===== config.mk =====
export PLATFORM = ihp-sg13g2
export DESIGN_NAME = time_executor
export DESIGN_NICKNAME = d
export VERILOG_FILES = /design/src/rtl/time_executor.sv
export SDC_FILE = /design/constraint.sdc
export NUM_CORES = 1
export LEC_CHECK = 0
export ABC_AREA = 1
export BUFFER_PORTS_ARGS = -buffer_cell sg13g2_buf_2
export CELL_PAD_IN_SITES_DETAIL_PLACEMENT = 1
export CELL_PAD_IN_SITES_GLOBAL_PLACEMENT = 2
export CORE_MARGIN = 17
export CORE_UTILIZATION = 33
export DETAILED_ROUTE_END_ITERATION = 10
export PLACE_DENSITY_LB_ADDON = 0.2
export SYNTH_ARGS = -nofsm -noshare
export SYNTH_HDL_FRONTEND = slang
export SYNTH_SLANG_ARGS = --single-unit
export TNS_END_PERCENT = 20

===== constraint.sdc =====
create_clock -name CLK -period 2.75 [get_ports CLK]
set_input_delay 0 -clock CLK [delete_from_list [all_inputs] [get_ports CLK]]
set_output_delay 0 -clock CLK [all_outputs]
set_load 0.01 [all_outputs]

===== src/rtl/time_executor.sv =====
`default_nettype none
// ============================================================================
// Module   : time_executor
// Purpose  : Consumer end of the operation bus. Decodes the packed OPER word
//            {value, opcode} and applies it to a time-of-day seconds counter
//            that advances on a 1 Hz TICK enable and wraps modulo one day.
//            An iterative-subtraction converter turns the count into
//            HOUR/MINUTE/SECOND for the display path.
// Ports    : CLK        - clock, all state on rising edge
//            RST_N      - asynchronous active-low reset
//            OPER       - packed operation word {value, opcode}
//            OPER_VALID - one-cycle strobe, OPER holds a new operation
//            TICK       - one-cycle 1 Hz enable, advance count by one
//            TIME_CNT   - current seconds count, 0..day_sec-1
//            HOUR/MINUTE/SECOND - last completed conversion
//            UPD        - one-cycle pulse when HOUR/MINUTE/SECOND are written
//            BUSY       - converter active
//            OP_ERR     - sticky illegal-operation flag (ILLEGAL_OP_FLAG_EN)
// Options  : define ILLEGAL_OP_FLAG_EN to add the OP_ERR port and logic.
// Revision : 1.0 - initial release
// ============================================================================
module time_executor #(
  parameter int time_buff_size = 18,
  parameter int oper_l         = 3,
  parameter int day_sec        = 86400
) (
  input  logic                             CLK,
  input  logic                             RST_N,
  input  logic [time_buff_size+oper_l-1:0] OPER,
  input  logic                             OPER_VALID,
  input  logic                             TICK,
  output logic [16:0]                      TIME_CNT,
  output logic [4:0]                       HOUR,
  output logic [5:0]                       MINUTE,
  output logic [5:0]                       SECOND,
  output logic                             UPD,
  output logic                             BUSY
`ifdef ILLEGAL_OP_FLAG_EN
  ,
  output logic                             OP_ERR
`endif
);

  // Internal arithmetic width: large enough for count + value + modulus
  // without any intermediate truncation.
  localparam int         AW       = 19;
  localparam logic [AW-1:0] DAY   = AW'(day_sec);
  localparam logic [16:0] HOUR_SEC = 17'd3600;
  localparam logic [16:0] MIN_SEC  = 17'd60;

  // --------------------------------------------------------------------------
  // Operation decode
  // --------------------------------------------------------------------------
  logic [oper_l-1:0]         op;
  logic [time_buff_size-1:0] val;
  logic [AW-1:0]             val_ext;
  logic [AW-1:0]             cnt_ext;
  logic                      is_reset;
  logic                      is_dec;
  logic                      is_add;
  logic                      val_ok;
  logic                      legal;

  assign op       = OPER[oper_l-1:0];
  assign val      = OPER[time_buff_size+oper_l-1:oper_l];
  assign val_ext  = AW'(val);
  assign cnt_ext  = AW'(TIME_CNT);
  assign is_reset = (op == oper_l'(1));
  assign is_dec   = (op == oper_l'(2));
  assign is_add   = (op == oper_l'(4));
  assign val_ok   = (val_ext < DAY);
  // Opcode must be exactly one-hot; ADD/DEC additionally need an in-range value.
  assign legal    = OPER_VALID && (is_reset || ((is_dec || is_add) && val_ok));

  // --------------------------------------------------------------------------
  // Next-count arithmetic: ADD/DEC first, then TICK on the result
  // --------------------------------------------------------------------------
  logic [AW-1:0] sum;
  logic [AW-1:0] after_op;
  logic [AW-1:0] ticked;
  logic [AW-1:0] next_cnt;

  always_comb begin
    sum      = cnt_ext + val_ext;
    after_op = cnt_ext;
    if (legal && is_add) begin
      after_op = (sum >= DAY) ? (sum - DAY) : sum;
    end else if (legal && is_dec) begin
      // Borrowing a full day keeps the result in range when val > count.
      after_op = (cnt_ext >= val_ext) ? (cnt_ext - val_ext)
                                      : (cnt_ext + DAY - val_ext);
    end
    ticked = after_op + AW'(1);
    if (TICK) begin
      next_cnt = (ticked == DAY) ? '0 : ticked;
    end else begin
      next_cnt = after_op;
    end
    // RESET overrides everything, including a coincident TICK.
    if (legal && is_reset) begin
      next_cnt = '0;
    end
  end

  // --------------------------------------------------------------------------
  // Counter register. cnt_changed marks the edge on which the count moved so
  // the converter can reload on the following edge.
  // --------------------------------------------------------------------------
  logic cnt_changed;

  always_ff @(posedge CLK or negedge RST_N) begin
    if (!RST_N) begin
      TIME_CNT    <= '0;
      cnt_changed <= 1'b0;
    end else begin
      TIME_CNT    <= next_cnt[16:0];
      cnt_changed <= (next_cnt[16:0] != TIME_CNT);
    end
  end

  // --------------------------------------------------------------------------
  // Sticky illegal-operation flag
  // --------------------------------------------------------------------------
`ifdef ILLEGAL_OP_FLAG_EN
  always_ff @(posedge CLK or negedge RST_N) begin
    if (!RST_N) begin
      OP_ERR <= 1'b0;
    end else if (OPER_VALID && !legal) begin
      OP_ERR <= 1'b1;
    end else if (legal && is_reset) begin
      OP_ERR <= 1'b0;
    end
  end
`endif

  // --------------------------------------------------------------------------
  // Seconds -> H:M:S converter. Repeated subtraction of 3600 then 60; the
  // leftover is the seconds field. A count change at any point restarts it
  // and the in-flight result is dropped.
  // --------------------------------------------------------------------------
  typedef enum logic [1:0] {
    IDLE   = 2'd0,
    CONV_H = 2'd1,
    CONV_M = 2'd2
  } conv_state_t;

  conv_state_t state;
  logic [16:0] rem;
  logic [4:0]  h_acc;
  logic [5:0]  m_acc;

  always_ff @(posedge CLK or negedge RST_N) begin
    if (!RST_N) begin
      state  <= IDLE;
      rem    <= '0;
      h_acc  <= '0;
      m_acc  <= '0;
      HOUR   <= '0;
      MINUTE <= '0;
      SECOND <= '0;
      UPD    <= 1'b0;
      BUSY   <= 1'b0;
    end else begin
      UPD <= 1'b0;
      if (cnt_changed) begin
        rem   <= TIME_CNT;
        h_acc <= '0;
        m_acc <= '0;
        state <= CONV_H;
        BUSY  <= 1'b1;
      end else begin
        case (state)
          CONV_H: begin
            if (rem >= HOUR_SEC) begin
              rem   <= rem - HOUR_SEC;
              h_acc <= h_acc + 5'd1;
            end else begin
              state <= CONV_M;
            end
          end
          CONV_M: begin
            if (rem >= MIN_SEC) begin
              rem   <= rem - MIN_SEC;
              m_acc <= m_acc + 6'd1;
            end else begin
              // rem < 60 here, so the low six bits hold the whole value.
              HOUR   <= h_acc;
              MINUTE <= m_acc;
              SECOND <= rem[5:0];
              UPD    <= 1'b1;
              BUSY   <= 1'b0;
              state  <= IDLE;
            end
          end
          default: begin
            state <= IDLE;
            BUSY  <= 1'b0;
          end
        endcase
      end
    end
  end

endmodule
`default_nettype wire

==> results.ini, run 1 <==
[timing]
slew_viol_final = 0
max_slew.worst_pin.slew_ps = 343.1
drv_fanout = 1
setup_viol = 11
maxSlewHeadroom_pct = 86.32
fin_crit_ps = 3308
rsz0062_at_grt = true
finalCritPeriodShare_pct = 120.3
max_freq_mhz = 302.3
worst_slack_ps = -557.8
hold_viol = 0
fin_worst_skew_ps = 4.774

[die]
boundaryPins = 61
initial_core_util_pct = 33.95
tapCellCount = 0
dieArea_sq_um = 46800
coreArea_sq_um = 32320
die_h_um = 216.3
die_x_um = 216.3
rows = 47

[logic_synthesis]
synth_cell_types = 34
synth_compound_area_share_pct = 14.85
syn_avg_cell_area_sq_um = 11.37
synth_nets = 990
syn_area_sq_um = 10970
yosys-mux-area-fraction_pct = 0.8269
synth-xor-area-share_pct = 6.747
synthCells = 965
synth-seq-cells = 67
yosysWarnings = 1
seq_area_frac_synth_pct = 29.92
yosysMostFrequentCell = nand2_1
synth_top_area_share_pct = 29.92
ys.flop_type = dfrbpq_1
synth_comb_area_leader = simple AND/OR/NAND/NOR gates
synth_top_cell_by_area = dfrbpq_1
synthSimpleGateAreaFrac_pct = 37.99
netlist_top_cells_count = nand2_1, inv_1, nor2_1
yosys-top-cells-area = dfrbpq_1, nand2_1, inv_1, nor2_1, a21oi_1

[place]
dp_hpwl_um = 24160
gp_congestion = 0.4787
io_buffers = 60
pre_cts_ws_ps = -505.5

[power_and_ir_drop]
ir_drop_mv = 3.416
total_power_mw = 5.622
p_leak_nw = 984.5
powerDensity_nw_per_um2 = 370.9

[critical_path]
worstPathArrival_ps = 3480
max_stage_delay_ps = 190
critPathCapture = cnt_changed
critPathLaunchType = register
crit_path_frequent_cell = buf_1
rr_worst_depth = 37
required_ps = 2930
crit_path_max_fanout = 5
slowest_stage = dfrbpq_2
reg2reg_from = TIME_CNT[0]
r2r-end = cnt_changed
end_kind = register
critical_path_class = register to register
ff2ff_setup_slack_ps = -560
critPathLaunch = TIME_CNT[0]

[grt]
grt_max_degree = 17
grt_usage_pct = 8.489
grt_pass1_wl_um = 47450
antenna_found_initial = 0
metal3_usage_pct = 13.44
overflow = 0
busiest_layer = Metal2
grtUsagemetal4_pct = 0
grt_pass1_vias = 7645
use_metal2_pct = 21.40

[clocking]
root_buffer = buf_8
cts_tree = done
cts_buffer_depth = 2
clk_pin_slew_ps = 30
numCtsBuffers = 17
cts_max_level = 4
clk_latency_ps = 300
clock_sinks = 67

[run_status]
violations = max-fanout violations, negative setup slack
status = finished with violations

[cells_and_area]
regArea_sq_um = 3288
drive_above_1_share_pct = 14.83
nets = 1428
n_antenna_cell = 0
fillers = 2614
area_growth_pct = 38.17
multiInputGateArea_sq_um = 6809

[drt]
vias = 7323
drt-vias-per-instance = 5.172
routed_wl_um = 30420
drt_first_iter_violations = 276
antenna_left = 0
wl_per_cell_um = 21.48
drc_errors = 0
drtPass1Iterations = 5

[hold_path]
hold_class = input port to register

[flow_run]
cap_violations = 0

==> sequential cells by signal (all words and copies together) (netlist names) <==
name	cells
TIME_CNT	17
rem	17
MINUTE	6
SECOND	6
m_acc	6
HOUR	5
h_acc	5
state	2
BUSY	1
UPD	1
cnt_changed	1
==> power by group <==
| part | switching, mW | total, mW | internal, mW |
|---|---|---|---|
| Combinational | 1.51 | 2.70 | 1.19 |
| Sequential | 0.102 | 1.65 | 1.55 |
| Clock | 0.381 | 1.27 | 0.892 |
| Total | 2.00 | 5.62 | 3.63 |
==> metrics by stage <==
step           hold WS [ps]  instance area, sq um  std cells  utilization (%)  setup TNS (ps)
6_report              51.06                 15160       1416            46.90           -3350
5_1_grt               33.94                 15160       1416            46.90           -6798
4_1_cts               29.39                 14680       1365            45.42           -2019
3_5_place_dp          233.1                 13330       1277            41.24           -2283
3_3_place_gp          229.4                 13330       1277            41.24           -1520
2_1_floorplan         97.01                 11000        965                -          -71.01
==> worst min-delay path by stage <==
| stage | startpoint | to | slack (ps) | depth (start not counted) |
|---|---|---|---|---|
| global placement | UPD | UPD | 230 | 1 |
| floorplan | RST_N | BUSY | 100 | 0 |
| global route | TICK | TIME_CNT[0] | 30 | 4 |
| detailed placement | UPD | UPD | 230 | 1 |
| CTS | TICK | TIME_CNT[0] | 30 | 4 |
| finish | TICK | TIME_CNT[0] | 50 | 4 |
==> routing by layer <==
layer	wire length (um)	up-vias
Metal5	0	-
Metal1	-	4033
Metal2	17020	3209
Metal4	394	0
Metal3	13010	81
==> logic make-up after synthesis <==
| group | count (synthesis) |
|---|---|
| buf+inv | 171 |
| flops | 67 |
| compound gates | 169 |
| mux | 5 |
| simple gates | 502 |
| xor+xnor | 51 |
==> layout by cell type (no fill, tap or decap), types with 12 or more instances in the layout <==
cell type and n:
nor3_1 25, xor2_1 12, nand2b_1 21, nand2_1 171, inv_1 155, dfrbpq_1 64
nor2b_1 16, nand3_1 59, nand2_2 72, a21oi_1 77, nor2_1 98, o21ai_1 62
buf_1 364, buf_2 78, xnor2_1 39, buf_16 16
==> cell type report <==
cell class | instances | area share [%]
Multi-Input combinational cell | 727 | 44.92
Clock buffer | 19 | 5.039
Inverter | 146 | 5.314
Sequential cell | 67 | 21.69
Timing Repair Buffer | 444 | 22.57
Clock inverter | 13 | 0.4668
==> critical path: cells and delay by family, from the launching register on <==
kind / cells / cell delay [ps]
xor+xnor: 1 / 110
flops: 1 / 190
compound gates: 1 / 150
buf+inv: 22 / 1540
simple gates: 13 / 1210
==> what timing repair did <==
item / in CTS / in global routing
setup endpoints to repair: 11 / 11
hold buffers: 1 / 0
resized for setup: 25 / 27
endpoints found under the hold margin: 2 / 0
setup buffers: 56 / 52
pin swaps: 26 / 34
Power figures use the tool's default switching activity.
==> run 2, diff against run 1 <==
--- a/config.mk
+++ b/config.mk
@@ -12,6 +12,8 @@
 export CORE_MARGIN = 17
 export CORE_UTILIZATION = 33
 export DETAILED_ROUTE_END_ITERATION = 10
+export GPL_TIMING_DRIVEN = 0
+export HOLD_SLACK_MARGIN = 0.1
 export PLACE_DENSITY_LB_ADDON = 0.2
 export SYNTH_ARGS = -nofsm -noshare
 export SYNTH_HDL_FRONTEND = slang
==> results.ini, run 2 (synthesis gave the netlist of run 1 again) <==
[cells_and_area]
drive_above_1_share_pct = 16.25  ; +1.4 points
area_growth_pct = 28.81
layoutNonFillerInstCount = 1268  ; -10%
nets = 1280  ; -10%
reg_top3 = TIME_CNT x17, rem x17
final_cell_mix = buf_1, nand2_1, inv_1
fin_area_sq_um = 14130  ; -6.8%
layout_commonest_cell = buf_1
n_antenna_cell = 0  ; unchanged

[clocking]
cts_max_level = 4  ; unchanged
root_buffer = buf_8
numCtsBuffers = 17  ; unchanged
clock_sinks = 67  ; unchanged
clk_latency_ps = 300  ; about the same
clk_pin_slew_ps = 30  ; about the same
cts_buffer_depth = 2  ; unchanged
cts_tree = done

[place]
gp_congestion = 0.4697  ; -1.9%
placed_cells = 1055  ; -17%
dp_hpwl_um = 23160  ; -4.1%
placed_area_sq_um = 11760  ; -12%
io_buffers = 59  ; -1.7%

[drt]
wl_per_cell_um = 24.61  ; +15%
drt_first_iter_violations = 317  ; +15%
drtPass1Iterations = 5  ; unchanged
drt-vias-per-instance = 5.633  ; +8.9%
antenna_left = 0  ; unchanged
vias = 7143  ; -2.5%
drc_errors = 0  ; unchanged
routed_wl_um = 31210  ; +2.6%

[critical_path]
critical_path_class = register to register
max_stage_delay_ps = 220  ; +30 ps
required_ps = 2930  ; about the same
slowest_stage = dfrbpq_2
end_kind = register
worstPathArrival_ps = 3740  ; +260 ps
crit_path_max_fanout = 6  ; +1
critPathLaunchType = register
crit_path_frequent_cell = buf_1

[die]
rows = 47  ; unchanged
tapCellCount = 0  ; unchanged
coreArea_sq_um = 32320  ; unchanged
die_x_um = 216.3  ; unchanged
boundaryPins = 61  ; unchanged
initial_core_util_pct = 33.95  ; unchanged
dieArea_sq_um = 46800  ; unchanged
die_h_um = 216.3  ; unchanged

[timing]
fin_worst_skew_ps = 5.814  ; +1.040 ps
hold_viol = 0  ; unchanged
max_slew.worst_pin.slew_ps = 344.9  ; +1.814 ps
maxSlewHeadroom_pct = 86.24  ; about the same
rsz0062_at_grt = true
slew_viol_final = 0  ; unchanged
finalCritPeriodShare_pct = 129.7  ; +9.4 points
whs_ps = 113.6  ; +62.52 ps
fin_crit_ps = 3566  ; +257.8 ps
tns_ps = -5005  ; -1655 ps
drv_fanout = 1  ; unchanged
max_freq_mhz = 280.5  ; -7.2%
worst_slack_ps = -815.6  ; -257.8 ps
setup_viol = 13  ; +2

[power_and_ir_drop]
p_switching_mw = 1.972  ; -1.1%
p_int_mw = 3.531  ; -2.6%
pwr-share-seq_pct = 30.8  ; +1.4 points
switching_share_pct = 35.83  ; +0.35 points
total_power_mw = 5.504  ; -2.1%
pwr-share-comb_pct = 46.4  ; -1.6 points
p_leak_nw = 1071  ; +8.7%
ir_drop_mv = 5.163  ; +51%
clockPowerShare_pct = 22.8  ; about the same
powerDensity_nw_per_um2 = 389.5  ; +5.0%

[grt]
grt_pass1_vias = 7122  ; -6.8%
grt_pass1_wl_um = 45640  ; -3.8%
grt_max_degree = 17  ; unchanged
grt_usage_pct = 8.285  ; -0.20 points
overflow = 0  ; unchanged
antenna_found_initial = 0  ; unchanged

[hold_path]
hold_class = input port to async pin

[run_status]
violations = max-fanout violations, negative setup slack
status = finished with violations

[flow_run]
cap_violations = 0  ; unchanged

## run 2: changes by cell type in the layout (fill, tap and decap cells not counted), sizes merged
| cell | change |
|---|---|
| buf | -149 |
| dlygate4sd3 | +1 |
## run 2: repair_timing
item	CTS	global route
resized for setup	37	20
endpoints found under the setup margin	11	24
hold endpoints to repair	2	0
hold buffers	2	0
pin swaps	32	35
setup buffers	78	118
## run 2: layout make-up
class / instances / area [sq um]
Buffer: 22 / 203.2
Clock buffer: 19 / 763.9
Clock inverter: 13 / 70.76
Fill cell: 2552 / 18190
Inverter: 146 / 805.6
Multi-Input combinational cell: 727 / 6806
Sequential cell: 67 / 3291
Timing Repair Buffer: 274 / 2192
## run 2: final timing paths
path,end,startpoint,depth (start not counted),slack (ps)
min in group CLK,TIME_CNT[0],OPER[3],5,180
hold / removal,state[1],RST_N,2,110
setup reg to reg,cnt_changed,TIME_CNT[1],44,-820
setup / recovery,cnt_changed,TIME_CNT[1],44,-820
max in group asynchronous,m_acc[3],RST_N,4,2270
hold reg to reg,BUSY,BUSY,2,290
## run 2: routing by layer
metal	up-vias	GRT usage, %	wire length, um
Metal5	-	0	20
Metal4	2	0.01866	926
Metal3	133	12.92	13050
Metal2	3285	21.12	17210
Metal1	3723	-	-
## run 2: stage by stage
stage	util (%)	setup WS, ps
6_report	43.73	-815.6
5_1_grt	43.73	-1073
4_1_cts	41.13	-526.1
3_5_place_dp	36.38	-998.7
3_3_place_gp	35.68	-855.7
2_1_floorplan	-	-71.01
## run 2: worst max-delay path, delay by kind of cell (launching register included)
kind | cells | cell delay [ps]
buffers and inverters | 34 | 2440
DFF | 1 | 220
and+or+nand+nor | 10 | 810
## run 2: power groups by stage
stage | Combinational, mW | Clock [mW] | Sequential [mW]
floorplan | 1.52 | 0 | 1.65
global placement | 1.98 | 0 | 1.69
detailed placement | 2.01 | 0 | 1.69
CTS | 2.21 | 1.27 | 1.69
global route | 2.85 | 1.31 | 1.72
finish | 2.56 | 1.25 | 1.69
==> run 3, diff against run 2 <==
--- a/config.mk
+++ b/config.mk
@@ -6,10 +6,11 @@
 export NUM_CORES = 1
 export LEC_CHECK = 0
 export ABC_AREA = 1
+export ABC_CLOCK_PERIOD_IN_PS = 2750
 export BUFFER_PORTS_ARGS = -buffer_cell sg13g2_buf_2
 export CELL_PAD_IN_SITES_DETAIL_PLACEMENT = 1
 export CELL_PAD_IN_SITES_GLOBAL_PLACEMENT = 2
-export CORE_MARGIN = 17
+export CORE_MARGIN = 22
 export CORE_UTILIZATION = 33
 export DETAILED_ROUTE_END_ITERATION = 10
 export GPL_TIMING_DRIVEN = 0
==> results.ini, run 3 (synthesis gave the netlist of run 1 again) <==
[run_status]
status = finished with violations
violations = max-fanout violations, negative setup slack

[timing]
slew_viol_final = 0  ; unchanged
finalCritPeriodShare_pct = 121.9  ; -7.7 points
max_freq_mhz = 298.3  ; +6.4%
drv_fanout = 1  ; unchanged
hold_viol = 0  ; unchanged
rsz0062_at_grt = true
fin_crit_ps = 3353  ; -213.0 ps
tns_ps = -3899  ; +1105 ps
maxSlewHeadroom_pct = 85.67  ; -0.57 points
setup_viol = 11  ; -2
fin_worst_skew_ps = 5.787  ; -0.02665 ps
max_slew.worst_pin.slew_ps = 359.2  ; +14.29 ps
worst_slack_ps = -602.6  ; +213.0 ps

[power_and_ir_drop]
pwr-share-comb_pct = 45.5  ; -0.9 points
switching_share_pct = 35.26  ; -0.57 points
p_switching_mw = 1.893  ; -4.0%
powerDensity_nw_per_um2 = 387.5  ; -0.50%
clockPowerShare_pct = 23.3  ; +0.5 points
pwr-share-seq_pct = 31.2  ; +0.4 points
p_leak_nw = 1137  ; +6.2%
ir_drop_mv = 5.003  ; -3.1%
p_int_mw = 3.474  ; -1.6%

[cells_and_area]
fillers = 2597  ; +1.8%
n_antenna_cell = 0  ; unchanged
drive_above_1_share_pct = 17.66  ; +1.4 points
nets = 1235  ; -3.5%
area_growth_pct = 26.24
layoutNonFillerInstCount = 1223  ; -3.5%
layout_commonest_cell = buf_1
final_cell_mix = buf_1, nand2_1, inv_1
reg_top3 = TIME_CNT x17, rem x17

[place]
io_buffers = 59  ; unchanged
placed_cells = 1054  ; -0.095%
dp_hpwl_um = 23150  ; about the same
gp_congestion = 0.5075  ; +8.0%

[clocking]
cts_max_level = 4  ; unchanged
root_buffer = buf_8
clk_pin_slew_ps = 30  ; about the same
cts_buffer_depth = 2  ; unchanged
clock_sinks = 67  ; unchanged
clk_latency_ps = 300  ; about the same
cts_tree = done
numCtsBuffers = 17  ; unchanged

[drt]
antenna_left = 0  ; unchanged
metal2_length_um = 16550  ; -3.8%
wl_metal3_um = 12390  ; -5.1%
drt_first_iter_violations = 270  ; -15%
wl_per_cell_um = 24.14  ; -1.9%
drt-vias-per-instance = 5.513  ; -2.1%
vias = 6743  ; -5.6%
routed_wl_um = 29530  ; -5.4%
drtPass1Iterations = 4  ; -1
drc_errors = 0  ; unchanged
wl_metal4_um = 589  ; -36%

[critical_path]
rr_worst_depth = 35  ; -20%
reg2reg_from = TIME_CNT[0]
crit_path_frequent_cell = nand2_2
required_ps = 2930  ; about the same
crit_path_max_fanout = 4  ; -2
end_kind = register
critPathLaunchType = register
worstPathArrival_ps = 3530  ; -210 ps
critical_path_class = register to register
max_stage_delay_ps = 200  ; -20 ps
r2r-end = cnt_changed
ff2ff_setup_slack_ps = -600  ; +210 ps
slowest_stage = dfrbpq_2

[grt]
grt_pass1_wl_um = 46210  ; +1.2%
grt_max_degree = 17  ; unchanged
overflow = 0  ; unchanged
antenna_found_initial = 0  ; unchanged
grt_pass1_vias = 7042  ; -1.1%
grt_usage_pct = 7.777  ; -0.51 points

[die]
tapCellCount = 0  ; unchanged
coreArea_sq_um = 33010  ; +2.1%
dieArea_sq_um = 51230  ; +9.5%
die_h_um = 226.3  ; +4.6%
initial_core_util_pct = 33.24  ; -0.71 points
die_x_um = 226.3  ; +4.6%
rows = 48  ; +2.1%
boundaryPins = 61  ; unchanged

[hold_path]
worstHoldStart = OPER[3]
hold_path_end = TIME_CNT[0]
hold_class = input port to register
whs_path_depth = 5

[flow_run]
cap_violations = 0  ; unchanged

## run 3: metrics by stage
stage | setup slack, ps | power [mW] | hold slack [ps] | util, % | area (sq um)
after floorplan | -71.01 | 3.170 | 97.01 | - | 11000
after global placement | -787.0 | 3.669 | 230.4 | 34.94 | 11530
after detailed placement | -1027 | 3.701 | 234.6 | 35.60 | 11750
after CTS | -471.1 | 5.260 | 111.9 | 40.88 | 13490
after global routing | -925.3 | 5.770 | 161.7 | 41.96 | 13850
final | -602.6 | 5.368 | 130.6 | 41.96 | 13850
## run 3: power groups by stage
| stage | registers, mW | clock network (mW) | logic, mW |
|---|---|---|---|
| floorplan | 1.65 | 0 | 1.52 |
| global placement | 1.69 | 0 | 1.98 |
| detailed placement | 1.69 | 0 | 2.02 |
| CTS | 1.68 | 1.27 | 2.30 |
| global route | 1.70 | 1.32 | 2.75 |
| finish | 1.67 | 1.25 | 2.44 |
## run 3: area by class of cell
cell class                      count  area [sq um]  area share (%)
Buffer                             24         234.1           1.690
Inverter                          146         805.6           5.816
Clock buffer                       19         763.9           5.515
Clock inverter                     13         70.76          0.5109
Sequential cell                    67          3291           23.76
Multi-Input combinational cell    727          6849           49.45
Timing Repair Buffer              227          1836           13.26
## run 3: worst max-delay path by stage
stage | start | end | slack [ps] | cells past startpoint
2_1_floorplan | TIME_CNT[1] | cnt_changed | -70 | 37
3_3_place_gp | OPER[14] | cnt_changed | -790 | 25
3_5_place_dp | OPER[14] | cnt_changed | -1030 | 26
4_1_cts | TIME_CNT[3] | cnt_changed | -470 | 32
5_1_grt | TIME_CNT[0] | cnt_changed | -930 | 35
6_report | TIME_CNT[0] | cnt_changed | -600 | 35
## run 3: timing repair
action	CTS	global route
endpoints found under the setup margin	11	25
hold buffers	3	0
hold endpoints to repair	5	0
resized for setup	34	33
setup buffers	104	37
pin swaps	28	37
## run 3: layer usage
metal / global-route usage (%) / share of wire, %
Metal4: 0.3197 / 2.0
Metal2: 19.94 / 56
Metal3: 11.78 / 42
Metal5: 0 / 0
## run 3: worst max-delay path: cells and delay by family, from the launching register on
family / cells / cell delay, ps
compound gates: 1 / 150
flops: 1 / 200
xor+xnor: 1 / 100
simple gates: 31 / 2580
buf+inv: 2 / 220
